$ cat config.mk
export PLATFORM = asap7
export DESIGN_NAME = mmio_io_bank
export DESIGN_NICKNAME = d
export VERILOG_FILES = /design/src/rtl/lotr_pkg.sv /design/src/rtl/mmio_in_cond.sv /design/src/rtl/mmio_io_bank.sv
export SDC_FILE = /design/constraint.sdc
export NUM_CORES = 1
export LEC_CHECK = 0
export ABC_AREA = 0
export BUFFER_PORTS_ARGS = -buffer_cell BUFx2_ASAP7_75t_R
export CAP_MARGIN = 40
export CORE_ASPECT_RATIO = 1.4
export CORE_UTILIZATION = 47
export CORNER = BC
export DETAILED_ROUTE_END_ITERATION = 10
export HOLD_SLACK_MARGIN = 5.0
export PLACE_DENSITY = 0.76
export SETUP_SLACK_MARGIN = 15.0
export SLEW_MARGIN = 20
export SYNTH_ARGS = -nofsm -noshare
export SYNTH_HDL_FRONTEND = slang
export SYNTH_HIERARCHICAL = 1
export SYNTH_MINIMUM_KEEP_SIZE = 0
export SYNTH_SLANG_ARGS = --single-unit
export TNS_END_PERCENT = 10
$ cat constraint.sdc
# times in ps, capacitances in fF
create_clock -name QClk -period 1080 [get_ports QClk]
set_clock_uncertainty 10 [all_clocks]
set_input_delay 108 -clock QClk [delete_from_list [all_inputs] [get_ports QClk]]
set_output_delay 108 -clock QClk [all_outputs]
set_load 2 [all_outputs]
$ cat src/rtl/lotr_pkg.sv
// Shared ring opcode type plus the MMIO I/O bank word map.
// Latency: none (types, constants and a decode helper only).
// Backpressure: n/a.
package lotr_pkg;

    typedef enum logic [1:0] {
        RD     = 2'd0,
        WR     = 2'd1,
        RD_RSP = 2'd2,
        WR_RSP = 2'd3
    } t_opcode;

    // Word offsets, i.e. byte address [11:2]
    localparam logic [9:0]  MMIO_OUT_BASE      = 10'h000;
    localparam logic [9:0]  MMIO_IN_BASE       = 10'h100;
    localparam logic [9:0]  MMIO_EDGE_BASE     = 10'h180;
    localparam logic [9:0]  MMIO_MASK_BASE     = 10'h1C0;
    localparam logic [31:0] MMIO_UNMAPPED_DATA = 32'hDEAD_BEEF;

    function automatic logic mmio_hit(input logic [9:0] word, input logic [9:0] base, input int idx);
        return word == 10'(int'(base) + idx);
    endfunction

endpackage

$ cat src/rtl/mmio_in_cond.sv
// Conditions one 32-bit board input word: synchroniser, whole-word debounce, rise detect.
// Latency: SYNC_STAGES + DEBOUNCE_CYCLES + 2 cycles from pin change to stable_word.
// Backpressure: none; free-running every cycle.
module mmio_in_cond #(
    parameter int SYNC_STAGES     = 2,
    parameter int DEBOUNCE_CYCLES = 16
) (
    input  logic        core_clk,
    input  logic        rst,
    input  logic [31:0] pin_word,
    output logic [31:0] stable_word,
    output logic [31:0] rise
);

    localparam int              CW      = $clog2(DEBOUNCE_CYCLES + 1);
    localparam logic [CW-1:0]   CNT_MAX = CW'(DEBOUNCE_CYCLES);

    logic [31:0]   sync_q [SYNC_STAGES];
    logic [31:0]   synced;
    logic [31:0]   prev_q;
    logic [31:0]   stable_q;
    logic [CW-1:0] cnt_q;
    logic          load;

    assign synced = sync_q[SYNC_STAGES-1];

    // Only accept when the word is still unchanged this cycle, so a change
    // arriving exactly at saturation can never be loaded unfiltered.
    assign load = (cnt_q == CNT_MAX) && (synced == prev_q);

    always_ff @(posedge core_clk or posedge rst) begin
        if (rst) begin
            for (int s = 0; s < SYNC_STAGES; s++) begin
                sync_q[s] <= '0;
            end
        end else begin
            sync_q[0] <= pin_word;
            for (int s = 1; s < SYNC_STAGES; s++) begin
                sync_q[s] <= sync_q[s-1];
            end
        end
    end

    always_ff @(posedge core_clk or posedge rst) begin
        if (rst) begin
            prev_q <= '0;
            cnt_q  <= '0;
        end else begin
            prev_q <= synced;
            if (synced != prev_q) begin
                cnt_q <= '0;
            end else if (cnt_q != CNT_MAX) begin
                cnt_q <= cnt_q + 1'b1;
            end
        end
    end

    always_ff @(posedge core_clk or posedge rst) begin
        if (rst) begin
            stable_q <= '0;
        end else if (load) begin
            stable_q <= synced;
        end
    end

    assign rise        = load ? (synced & ~stable_q) : '0;
    assign stable_word = stable_q;

endmodule

$ cat src/rtl/mmio_io_bank.sv
// Ring-attached MMIO bank: output registers, debounced inputs, sticky edge capture with mask/IRQ.
// Latency: every RD/WR request answers exactly one cycle later; writes land at end of request cycle.
// Backpressure: none; a request is accepted every valid cycle.
module mmio_io_bank
    import lotr_pkg::*;
#(
    parameter int          NUM_IN          = 2,
    parameter int          NUM_OUT         = 8,
    parameter int          SYNC_STAGES     = 2,
    parameter int          DEBOUNCE_CYCLES = 16,
    parameter logic [31:0] UNMAPPED_DATA   = MMIO_UNMAPPED_DATA
) (
    input  logic                    QClk,
    input  logic                    RstQnnnH,
    input  logic                    F2C_ReqValidQ502H,
    input  t_opcode                 F2C_ReqOpcodeQ502H,
    input  logic [31:0]             F2C_ReqAddressQ502H,
    input  logic [31:0]             F2C_ReqDataQ502H,
    output logic                    F2C_RspValidQ500H,
    output t_opcode                 F2C_RspOpcodeQ500H,
    output logic [31:0]             F2C_RspAddressQ500H,
    output logic [31:0]             F2C_RspDataQ500H,
    input  logic [32*NUM_IN-1:0]    InPins,
    output logic [32*NUM_OUT-1:0]   OutRegs,
    output logic                    IrqPending
);

    logic [9:0]  req_word;
    logic        req_rd;
    logic        req_wr;
    logic [31:0] rd_data;

    logic [31:0] out_q     [NUM_OUT];
    logic [31:0] edge_q    [NUM_IN];
    logic [31:0] mask_q    [NUM_IN];
    logic [31:0] in_stable [NUM_IN];
    logic [31:0] in_rise   [NUM_IN];

    logic        rsp_vld_q;
    t_opcode     rsp_op_q;
    logic [31:0] rsp_addr_q;
    logic [31:0] rsp_data_q;
    logic        irq_any;

    assign req_word = F2C_ReqAddressQ502H[11:2];
    assign req_rd   = F2C_ReqValidQ502H && (F2C_ReqOpcodeQ502H == RD);
    assign req_wr   = F2C_ReqValidQ502H && (F2C_ReqOpcodeQ502H == WR);

    for (genvar g = 0; g < NUM_IN; g++) begin : g_in
        mmio_in_cond #(
            .SYNC_STAGES     (SYNC_STAGES),
            .DEBOUNCE_CYCLES (DEBOUNCE_CYCLES)
        ) u_cond (
            .core_clk    (QClk),
            .rst         (RstQnnnH),
            .pin_word    (InPins[32*g +: 32]),
            .stable_word (in_stable[g]),
            .rise        (in_rise[g])
        );
    end

    // Read mux sees pre-update register state, so a read returns the value
    // as of its own request cycle.
    always_comb begin
        rd_data = UNMAPPED_DATA;
        for (int i = 0; i < NUM_OUT; i++) begin
            if (mmio_hit(req_word, MMIO_OUT_BASE, i)) rd_data = out_q[i];
        end
        for (int i = 0; i < NUM_IN; i++) begin
            if (mmio_hit(req_word, MMIO_IN_BASE, i))   rd_data = in_stable[i];
            if (mmio_hit(req_word, MMIO_EDGE_BASE, i)) rd_data = edge_q[i];
            if (mmio_hit(req_word, MMIO_MASK_BASE, i)) rd_data = mask_q[i];
        end
    end

    always_ff @(posedge QClk or posedge RstQnnnH) begin
        if (RstQnnnH) begin
            for (int i = 0; i < NUM_OUT; i++) begin
                out_q[i] <= '0;
            end
        end else begin
            for (int i = 0; i < NUM_OUT; i++) begin
                if (req_wr && mmio_hit(req_word, MMIO_OUT_BASE, i)) begin
                    out_q[i] <= F2C_ReqDataQ502H;
                end
            end
        end
    end

    // W1C clear is applied before OR-ing in new rises, so a coincident rise survives.
    always_ff @(posedge QClk or posedge RstQnnnH) begin
        if (RstQnnnH) begin
            for (int i = 0; i < NUM_IN; i++) begin
                edge_q[i] <= '0;
                mask_q[i] <= '0;
            end
        end else begin
            for (int i = 0; i < NUM_IN; i++) begin
                if (req_wr && mmio_hit(req_word, MMIO_EDGE_BASE, i)) begin
                    edge_q[i] <= (edge_q[i] & ~F2C_ReqDataQ502H) | in_rise[i];
                end else begin
                    edge_q[i] <= edge_q[i] | in_rise[i];
                end
                if (req_wr && mmio_hit(req_word, MMIO_MASK_BASE, i)) begin
                    mask_q[i] <= F2C_ReqDataQ502H;
                end
            end
        end
    end

    always_ff @(posedge QClk or posedge RstQnnnH) begin
        if (RstQnnnH) begin
            rsp_vld_q  <= 1'b0;
            rsp_op_q   <= RD;
            rsp_addr_q <= '0;
            rsp_data_q <= '0;
        end else begin
            rsp_vld_q <= req_rd || req_wr;
            if (req_rd || req_wr) begin
                rsp_op_q   <= req_rd ? RD_RSP : WR_RSP;
                rsp_addr_q <= F2C_ReqAddressQ502H;
                rsp_data_q <= req_rd ? rd_data : F2C_ReqDataQ502H;
            end
        end
    end

    always_comb begin
        irq_any = 1'b0;
        for (int i = 0; i < NUM_IN; i++) begin
            irq_any = irq_any | (|(edge_q[i] & mask_q[i]));
        end
    end

    for (genvar g = 0; g < NUM_OUT; g++) begin : g_out
        assign OutRegs[32*g +: 32] = out_q[g];
    end

    assign IrqPending          = irq_any;
    assign F2C_RspValidQ500H   = rsp_vld_q;
    assign F2C_RspOpcodeQ500H  = rsp_op_q;
    assign F2C_RspAddressQ500H = rsp_addr_q;
    assign F2C_RspDataQ500H    = rsp_data_q;

endmodule

==> results of run 1 <==
power breakdown:
group,internal (W),total [W],switching [W]
Clock,0.000381,0.000741,0.000360
Combinational,0.0000830,0.000215,0.000131
Sequential,0.000751,0.000771,0.0000208
Total,0.00121,0.00173,0.000512
state kept, by name, indices dropped and copies added (netlist names):
name                     cells
F2C_RspOpcodeQ500H           2
g_in.u_cond/prev_q          64
F2C_RspValidQ500H            1
g_in.u_cond/sync_q          64
g_in.u_cond/cnt_q           10
g_in.u_cond/stable_word     64
edge_q                      64
OutRegs                    256
F2C_RspAddressQ500H         32
g_in.u_cond/synced          64
mask_q                      64
F2C_RspDataQ500H            32
worst reg2reg max path: stages (launching register included):
cell and delay, ps:
DFFASRHQNx1 53, XNOR2x2 28, AND4x1 22, AND4x1 32, AND3x2 64, BUFx16f 46
AND3x2 37, OR2x2 15
cells by family (layout without fill, tap and decap cells):
kind of cell | count (synthesis) | after routing | share of synthesized area, %
flops | 717 | 717 | 52.63
simple gates | 608 | 608 | 11.09
buf+inv | 799 | 1125 | 8.842
other cells | 3 | 717 | 0.02541
compound gates | 1110 | 1110 | 23.19
xor+xnor | 132 | 132 | 4.221
synth_stat cells, types with 5 or more instances:
cell type,instances,area (um2)
AO32x1,34,3.966
BUFx12f,9,2.362
OAI22x1,22,3.208
OR4x1,115,11.74
XOR2x2,66,10.59
BUFx3,32,2.799
OR3x1,36,3.149
BUFx2,183,13.34
AND4x1,42,4.287
AO221x1,34,4.957
XNOR2x1,43,7.523
OA211x2,37,4.316
OA222x2,9,1.575
AO22x1,19,2.493
OA22x2,47,6.853
OR5x1,5,0.5832
AND3x1,48,4.199
NOR2x1,21,1.837
AND3x2,58,5.919
AO222x2,13,2.274
OR2x2,69,6.036
AOI21x1,75,8.748
DFFASRHQNx1,717,271.8
OA21x2,458,46.74
AO21x1,308,26.94
AOI221x1,5,1.021
OAI21x1,23,2.683
XNOR2x2,23,3.689
NAND2x1,176,15.40
BUFx6f,16,2.333
AND2x2,24,2.100
AOI22x1,19,2.770
INVx1,553,24.19
worst paths after layout:
path                                                start                        end  slack [ps]  cells past startpoint
min in group asynchronous                        RstQnnnH  g_in[0].u_cond/sync_q[54]          41                      2
max in group asynchronous                        RstQnnnH               OutRegs[176]         805                      5
worst max register to register   g_in[0].u_cond/synced[0]                 edge_q[53]         758                      7
worst max-delay path               F2C_ReqAddressQ502H[4]                OutRegs[56]         617                      7
worst min register to register  g_in[1].u_cond/sync_q[32]   g_in[1].u_cond/synced[0]          15                      1
worst min-delay path            g_in[1].u_cond/sync_q[32]   g_in[1].u_cond/synced[0]          15                      1
stage by stage:
stage | setup WS (ps) | std cells | total power, W | cell area (um2)
2_1_floorplan | 95.03 | 4083 | 0.0009618 | 547.7
3_3_place_gp | 529.4 | 4675 | 0.0009977 | 572.3
3_5_place_dp | 560.1 | 4702 | 0.001002 | 578.7
4_1_cts | 639.2 | 4766 | 0.001727 | 594.8
5_1_grt | 626.3 | 4770 | 0.001764 | 596.0
6_report | 617.5 | 4770 | 0.001727 | 596.0
placed cells by master (no fill, tap or decap), types with 23 or more instances in the layout:
master,n
XOR2x2,66
OAI21x1,23
DFFASRHQNx1,717
AND3x1,47
BUFx16f,46
AND2x2,24
OA21x2,458
XNOR2x1,43
INVx1,550
OR3x1,33
OR2x2,69
AO21x1,308
OA22x2,47
AO32x1,34
TIEHIx1,717
BUFx2,457
XNOR2x2,23
OR4x1,115
AND3x2,58
AO221x1,34
NAND2x1,174
OA211x2,37
AOI21x1,75
AND4x1,42
layout make-up:
class                      count  area, um2
inverter                     555      24.39
sequential                   717      271.8
clock inverter                12      1.779
multi-input combinational   1850      199.1
tie                          717      31.36
tap                          361      10.53
fill                        5481      491.6
clock buffer                  52      14.27
timing repair buffer         506      42.75
metal layers:
metal	vias to the layer above	global-route usage, %	part of all wire (%)	wire, um
M7	-	0.1511	0.13	20
M6	4	0.01517	0.051	8
M5	10	3.894	4.2	662
M4	381	6.271	19	3034
M3	4265	29.37	47	7464
M2	21670	33.82	29	4614
M1	12550	-	-	-
==> flow_metrics.py, run 1 <==
metrics = {
    "synth": {
        "syn_inst": 3369,
        "avgSynthCellArea_um2": 0.1533,
        "yosys_warnings": 34,
        "synth_seq_cells": 717,
        "ys.flop_type": "DFFASRHQNx1",
        "synth_seq_area_share_pct": 52.63,
        "synth_cell_types": 48,
        "synth.cell_area_um2": 516.4,
        "async_flop_share_pct": 100.0,
    },
    "clock_network": {
        "cts_tree": "built",
        "clk_pin_slew_ps": 21,
        "post-cts-setup-buffers": 0,
        "htreeDepth": 2,
        "numCtsBuffers": 36,
        "cts.sinks": 717,
        "clk_latency_ps": 77,
        "clockRootBuffer": "BUFx8",
        "cts_buffer_depth": 3,
        "cts_resized": 0,
        "postCtsHoldBufs": 0,
    },
    "critical_path": {
        "path_max_fanout": 45,
        "max_stage_delay_ps": 93,
        "path_class": "in -> reg",
        "cp.required_ps": 1128,
        "path_cells": "BUFx2 > OR4x1 > NOR2x1 > AND2x2 > NAND2x1 > BUFx10 > OA21x2",
        "cp_top_family": "simple AND/OR/NAND/NOR gates",
        "cp.arrival_ps": 511,
        "cp-end-kind": "register",
        "crit_buf_inv": 2,
        "cpMaxStageDelayCell": "NAND2x1",
        "start_kind": "input pin",
    },
    "grt": {
        "grtUsageTotal_pct": 14.86,
        "grt_pass1_vias": 32740,
        "grt_overflow": 0,
        "grt_pass1_wl_um": 22070,
        "grt_max_degree": 113,
    },
    "job": {
        "drv_cap": 0,
    },
    "die": {
        "coreArea_um2": 1088,
        "die_w_um": 30.01,
        "die-height_um": 41.22,
        "die-area_um2": 1237,
        "num_io_pins": 457,
        "placementRows": 144,
        "initial_core_util_pct": 47.49,
    },
    "sta": {
        "worst_pin_slew_ps": 196.6,
        "finalCritPeriodShare_pct": 42.83,
        "fin_tns_setup_ps": 0,
        "finalHoldWorstSlack_ps": 15.28,
        "slew_headroom_pct": 38.56,
        "period_minus_slack_ps": 462.5,
        "rsz0062_at_grt": "no",
        "hold_viol": 0,
        "setup_viol": 0,
        "max_clock_freq_ghz": 2.162,
        "slew_violations": 0,
    },
    "place": {
        "portBuffers": 456,
        "place_congestion": 0.6221,
        "dp_hpwl_um": 11710,
    },
    "routing": {
        "wl_per_cell_um": 3.313,
        "routed_wl_um": 15800,
        "drc": 0,
        "drt_first_pass_iters": 5,
        "drtAntennaViolNets": 0,
        "drt-initial-drc-count": 1182,
        "vias": 38880,
        "routed_via_density": 8.151,
    },
    "layout": {
        "diodes": 0,
        "area_growth_pct": 15.41,
        "final_layout_size_suffix_gt1_share_pct": 31.66,
        "final_util_pct": 54.80,
        "fin_nets": 4516,
    },
    "pwr": {
        "p_leak_nw": 336.1,
        "vdd_drop_max_v": 0.001438,
        "cellPowerDensity_nw_per_um2": 2898,
    },
    "worst_hold_path": {
        "hold_class": "reg -> reg",
    },
    "status": {
        "status": "completed",
    },
}
Power figures use the tool's default switching activity.
==> run 2, diff against run 1 <==
Clock period 1080 ps to 480 ps, I/O delays scaled along.
==> run 2 against run 1 <==
Critical path depth grew 2. Largest cell class unchanged. Global-route usage grew 1.3 points. Core utilization grew 3.0 points. Sequential cell count is the same. Cell count grew 10%. Die area is the same. Highest routed layer unchanged. Wire length grew 8.6%. Register-to-register slack lost 590 ps. Setup slack lost 480 ps. Critical path type unchanged.
==> flow_metrics.py, run 2 (same netlist as run 1, synthesis figures left out) <==
metrics = {
    "pwr": {
        "switching_power_w": 0.001224,
        "vdd_drop_max_v": 0.003600,
        "p_leak_nw": 352.0,
        "pwr-share-seq_pct": 43.5,
        "swShare_pct": 30.67,
        "comb_power_share_pct": 14.6,
        "p_int_w": 0.002767,
        "cellPowerDensity_nw_per_um2": 6349,
        "pwr-share-clk_pct": 41.9,
    },
    "clock_network": {
        "htreeDepth": 2,
        "clockRootBuffer": "BUFx8",
        "cts.sinks": 717,
        "cts_resized": 0,
        "cts_buffer_depth": 3,
        "clk_latency_ps": 80,
        "numCtsBuffers": 37,
        "clk_pin_slew_ps": 17,
        "cts_tree": "built",
    },
    "die": {
        "die_w_um": 30.01,
        "initial_core_util_pct": 47.49,
        "die-area_um2": 1237,
        "die-height_um": 41.22,
        "num_io_pins": 457,
        "coreArea_um2": 1088,
        "placementRows": 144,
    },
    "critical_path": {
        "crit_buf_inv": 4,
        "path_common_cell": "BUFx2",
        "cp_top_family": "simple AND/OR/NAND/NOR gates",
        "max_stage_delay_ps": 54,
        "path_max_fanout": 30,
        "start_kind": "input pin",
        "cpMaxStageDelayCell": "AND3x1",
        "r2r_end": "edge_q[22]",
        "cp-end-kind": "register",
        "rr_startpoint": "g_in[1].u_cond/synced[6]",
        "path_cells": "BUFx2 > BUFx2 > INVx1 > AND4x1 > AND3x1 > NAND2x2 > BUFx3 > NAND2x1 > OA21x2",
        "path_class": "in -> reg",
        "r2r_slack_ps": 165,
        "ff2ff_path_depth": 6,
        "cp.required_ps": 528,
        "cp.arrival_ps": 391,
    },
    "sta": {
        "period_minus_slack_ps": 343.5,
        "slew_headroom_pct": 38.18,
        "hold_viol": 0,
        "fin_tns_setup_ps": 0,
        "rsz0062_at_grt": "no",
        "setup_viol": 0,
        "worst_pin_slew_ps": 197.8,
        "max_clock_freq_ghz": 2.911,
        "finalCritPeriodShare_pct": 71.56,
        "slew_violations": 0,
    },
    "worst_hold_path": {
        "hold_class": "in -> async",
    },
    "routing": {
        "drtAntennaViolNets": 0,
        "m3_length_um": 8229,
        "drt_first_pass_iters": 5,
        "wl_m4_um": 3367,
        "routed_wl_um": 17170,
        "vias": 41900,
        "drc": 0,
        "drt-initial-drc-count": 1496,
        "wl_per_cell_um": 3.268,
        "wl_m2_um": 4635,
        "routed_via_density": 7.977,
    },
    "place": {
        "place_congestion": 0.6671,
        "portBuffers": 456,
        "place_inst": 4724,
        "dp_hpwl_um": 12400,
    },
    "layout": {
        "largest_reg_flops": 256,
        "fin_nets": 4996,
        "seqCellArea_um2": 271.8,
        "final_cells": 5253,
        "layout_common_cells": "BUFx2 (917), DFFASRHQNx1 (717), TIEHIx1 (717)",
        "final_layout_size_suffix_gt1_share_pct": 38.41,
        "area_growth_pct": 21.73,
        "multi_input_area_um2": 199.1,
        "final_common_cell": "BUFx2",
        "diodes": 0,
        "fillerInstances": 5528,
    },
    "job": {
        "drv_cap": 0,
    },
    "grt": {
        "grt_overflow": 0,
        "grt_max_degree": 77,
        "grt_pass1_wl_um": 23960,
        "grtUsageTotal_pct": 16.17,
        "grt_pass1_vias": 35870,
    },
    "status": {
        "status": "completed",
    },
}
run 2: worst max-delay path by stage:
stage | start | end | depth (start not counted)
finish | F2C_ReqAddressQ502H[4] | mask_q[60] | 9
global route | F2C_ReqAddressQ502H[4] | mask_q[63] | 9
CTS | F2C_ReqAddressQ502H[4] | mask_q[60] | 9
detailed placement | F2C_ReqAddressQ502H[4] | mask_q[60] | 8
global placement | F2C_ReqAddressQ502H[4] | mask_q[63] | 8
floorplan | RstQnnnH | F2C_RspAddressQ500H[0] | 1
run 2: layout make-up:
cell class              count  share of cell area (%)
repair buffers            985                   11.91
well taps                 361                   1.675
multi-input cells        1850                   31.67
inverters                 555                   3.899
tie cells                 717                   4.989
clock inverters            18                  0.4546
flip-flops and latches    717                   43.24
clock buffers              50                   2.169
run 2: what timing repair did:
item | CTS | global route
hold buffers | 455 | 3
setup buffers | 0 | 0
endpoints found under the hold margin | 584 | 11
run 2: worst min-delay path: stages:
cell	delay, ps
BUFx2	10
BUFx2	12
BUFx2	12
BUFx2	17
INVx3	15
run 2: power groups by stage:
stage	registers [W]	clock network (W)	logic, W
after floorplan	0.00179	0	0.000345
after global placement	0.00178	0	0.000476
after detailed placement	0.00178	0	0.000479
after CTS	0.00174	0.00166	0.000570
after global routing	0.00174	0.00172	0.000605
final	0.00174	0.00167	0.000581
run 2: stage by stage:
| step | util [%] | hold WS [ps] | power [W] | cell area, um2 | worst slack (ps) |
|---|---|---|---|---|---|
| 2_1_floorplan | - | 20.83 | 0.002134 | 547.7 | 138.3 |
| 4_1_cts | 57.71 | 5.050 | 0.003971 | 627.7 | 160.4 |
| 6_report | 57.80 | 6.776 | 0.003991 | 628.6 | 136.5 |
| 5_1_grt | 57.80 | 5.497 | 0.004066 | 628.6 | 146.6 |
| 3_5_place_dp | 53.15 | 21.14 | 0.002257 | 578.0 | 96.43 |
| 3_3_place_gp | 53.00 | 21.05 | 0.002253 | 576.4 | 97.21 |
run 2: metal layers:
| metal | track usage [%] | share of wire (%) | vias up |
|---|---|---|---|
| M1 | - | - | 13520 |
| M3 | 32.56 | 48 | 4857 |
| M6 | 0.01011 | 0.15 | 4 |
| M4 | 6.673 | 20 | 558 |
| M7 | 0.3510 | 0.25 | - |
| M5 | 4.985 | 5.0 | 20 |
| M2 | 35.37 | 27 | 22950 |
==> run 3, diff against run 2 <==
Clock period 480 ps to 320 ps, I/O delays scaled along.
==> run 3 against run 2 <==
Core utilization rose by 1.9 points. Via count up 3.2%. Combinational power is 64% higher. Sequential cell count unchanged. First-iteration DRC count shrank 20%. Cell count increased by 5.1%. Die area did not move. Register-to-register slack worse by 120 ps. Global-route usage up 0.54 points. Worst hold slack better by 2.6 ps. Largest power group unchanged. Highest routed layer unchanged.
==> flow_metrics.py, run 3 (same netlist as run 1, synthesis figures left out) <==
metrics = {
    "sta": {
        "finalHoldWorstSlack_ps": 9.349,
        "slew_violations": 0,
        "fin_tns_setup_ps": 0,
        "finalCritPeriodShare_pct": 88.79,
        "period_minus_slack_ps": 284.1,
        "max_clock_freq_ghz": 3.519,
        "rsz0062_at_grt": "no",
        "worst_pin_slew_ps": 152.8,
        "slew_headroom_pct": 52.26,
        "setup_viol": 0,
        "hold_viol": 0,
    },
    "status": {
        "status": "completed",
    },
    "routing": {
        "drt-initial-drc-count": 1197,
        "wl_m2_um": 4922,
        "wl_m4_um": 3306,
        "vias": 43260,
        "drc": 0,
        "routed_wl_um": 17700,
        "drt_first_pass_iters": 5,
        "routed_via_density": 7.832,
        "wl_per_cell_um": 3.205,
        "m3_length_um": 8336,
        "drtAntennaViolNets": 0,
    },
    "layout": {
        "diodes": 0,
        "fillerInstances": 5395,
        "final_layout_size_suffix_gt1_share_pct": 41.63,
        "final_common_cell": "BUFx2",
        "seqCellArea_um2": 271.8,
        "multi_input_area_um2": 199.1,
        "fin_nets": 5268,
        "layout_common_cells": "BUFx2 (1,120), DFFASRHQNx1 (717), TIEHIx1 (717)",
        "area_growth_pct": 25.71,
        "largest_reg_flops": 256,
        "final_util_pct": 59.70,
        "design_area_um2": 649.2,
    },
    "critical_path": {
        "path_max_fanout": 3,
        "start_kind": "register",
        "path_class": "reg -> out",
        "cp.required_ps": 278,
        "cp.arrival_ps": 242,
        "cp-end-kind": "output port",
    },
    "clock_network": {
        "cts.sinks": 717,
        "cts_tree": "built",
        "clk_pin_slew_ps": 19,
        "cts_buffer_depth": 3,
        "clk_latency_ps": 80,
        "numCtsBuffers": 36,
        "post-cts-setup-buffers": 0,
        "htreeDepth": 2,
        "cts_resized": 0,
        "clockRootBuffer": "BUFx8",
    },
    "die": {
        "die_w_um": 30.01,
        "coreArea_um2": 1088,
        "placementRows": 144,
        "die-height_um": 41.22,
        "initial_core_util_pct": 47.49,
        "die-area_um2": 1237,
        "num_io_pins": 457,
    },
    "worst_hold_path": {
        "hold_class": "in -> reg",
    },
    "grt": {
        "grt_max_degree": 85,
        "grt_pass1_wl_um": 24820,
        "grt_overflow": 0,
        "grtUsageTotal_pct": 16.71,
        "grt_pass1_vias": 37460,
    },
    "place": {
        "placed_cell_area_um2": 585.1,
        "portBuffers": 456,
        "dp_hpwl_um": 12810,
        "place_congestion": 0.7011,
    },
    "pwr": {
        "vdd_drop_max_v": 0.006340,
        "total_power_w": 0.006011,
        "cellPowerDensity_nw_per_um2": 9258,
        "p_leak_nw": 368.6,
    },
    "job": {
        "drv_cap": 0,
    },
}
-- run 3: worst max-delay path, stage by stage, from the launching register on --
cell	delay (ps)
DFFASRHQNx1	60
OA22x2	26
AND4x1	23
AND4x1	25
NAND2x1	11
BUFx2	18
-- run 3: area by class of cell --
| type | count | share of cell area [%] |
|---|---|---|
| inverter | 555 | 3.775 |
| tap | 361 | 1.621 |
| timing repair buffer | 1258 | 14.86 |
| multi-input combinational | 1850 | 30.67 |
| tie | 717 | 4.831 |
| clock inverter | 15 | 0.3189 |
| clock buffer | 50 | 2.062 |
| sequential | 717 | 41.87 |
-- run 3: path summary, 6_finish.rpt --
check | start | to | slack (ps) | cells after the start
max | edge_q[24] | IrqPending | 36 | 5
min | F2C_ReqDataQ502H[23] | F2C_RspDataQ500H[23] | 9 | 6
max reg2reg | g_in[1].u_cond/synced[29] | edge_q[16] | 42 | 7
min reg2reg | g_in[1].u_cond/sync_q[51] | g_in[1].u_cond/synced[19] | 13 | 1
max in group asynchronous | RstQnnnH | g_in[0].u_cond/prev_q[28] | 164 | 7
min in group asynchronous | RstQnnnH | g_in[1].u_cond/sync_q[53] | 20 | 6
-- run 3: routing by layer --
layer | up-vias | GRT usage (%) | share of wire (%)
M4 | 614 | 7.264 | 19
M3 | 4963 | 33.15 | 47
M6 | 10 | 0.04044 | 0.15
M7 | - | 0.5198 | 0.37
M2 | 23590 | 35.92 | 28
M1 | 14050 | - | -
M5 | 30 | 5.990 | 5.9
-- run 3: through the flow --
stage / setup WS, ps / instances
detailed placement: 22.86 / 4796
global placement: 24.94 / 4795
finish: 35.87 / 5523
floorplan: 30.19 / 4083
CTS: 33.55 / 5521
global route: 28.81 / 5523
-- run 3: where the power goes --
part	total [W]	switching, W	internal (W)
registers	0.00261	0.0000735	0.00253
logic	0.000950	0.000521	0.000429
clock network	0.00245	0.00125	0.00121
-- run 3: repair_timing --
| item | 4_1_cts | 5_1_grt |
|---|---|---|
| hold buffers | 660 | 0 |
| hold endpoints to repair | 692 | 0 |
| endpoints found under the setup margin | 0 | 0 |
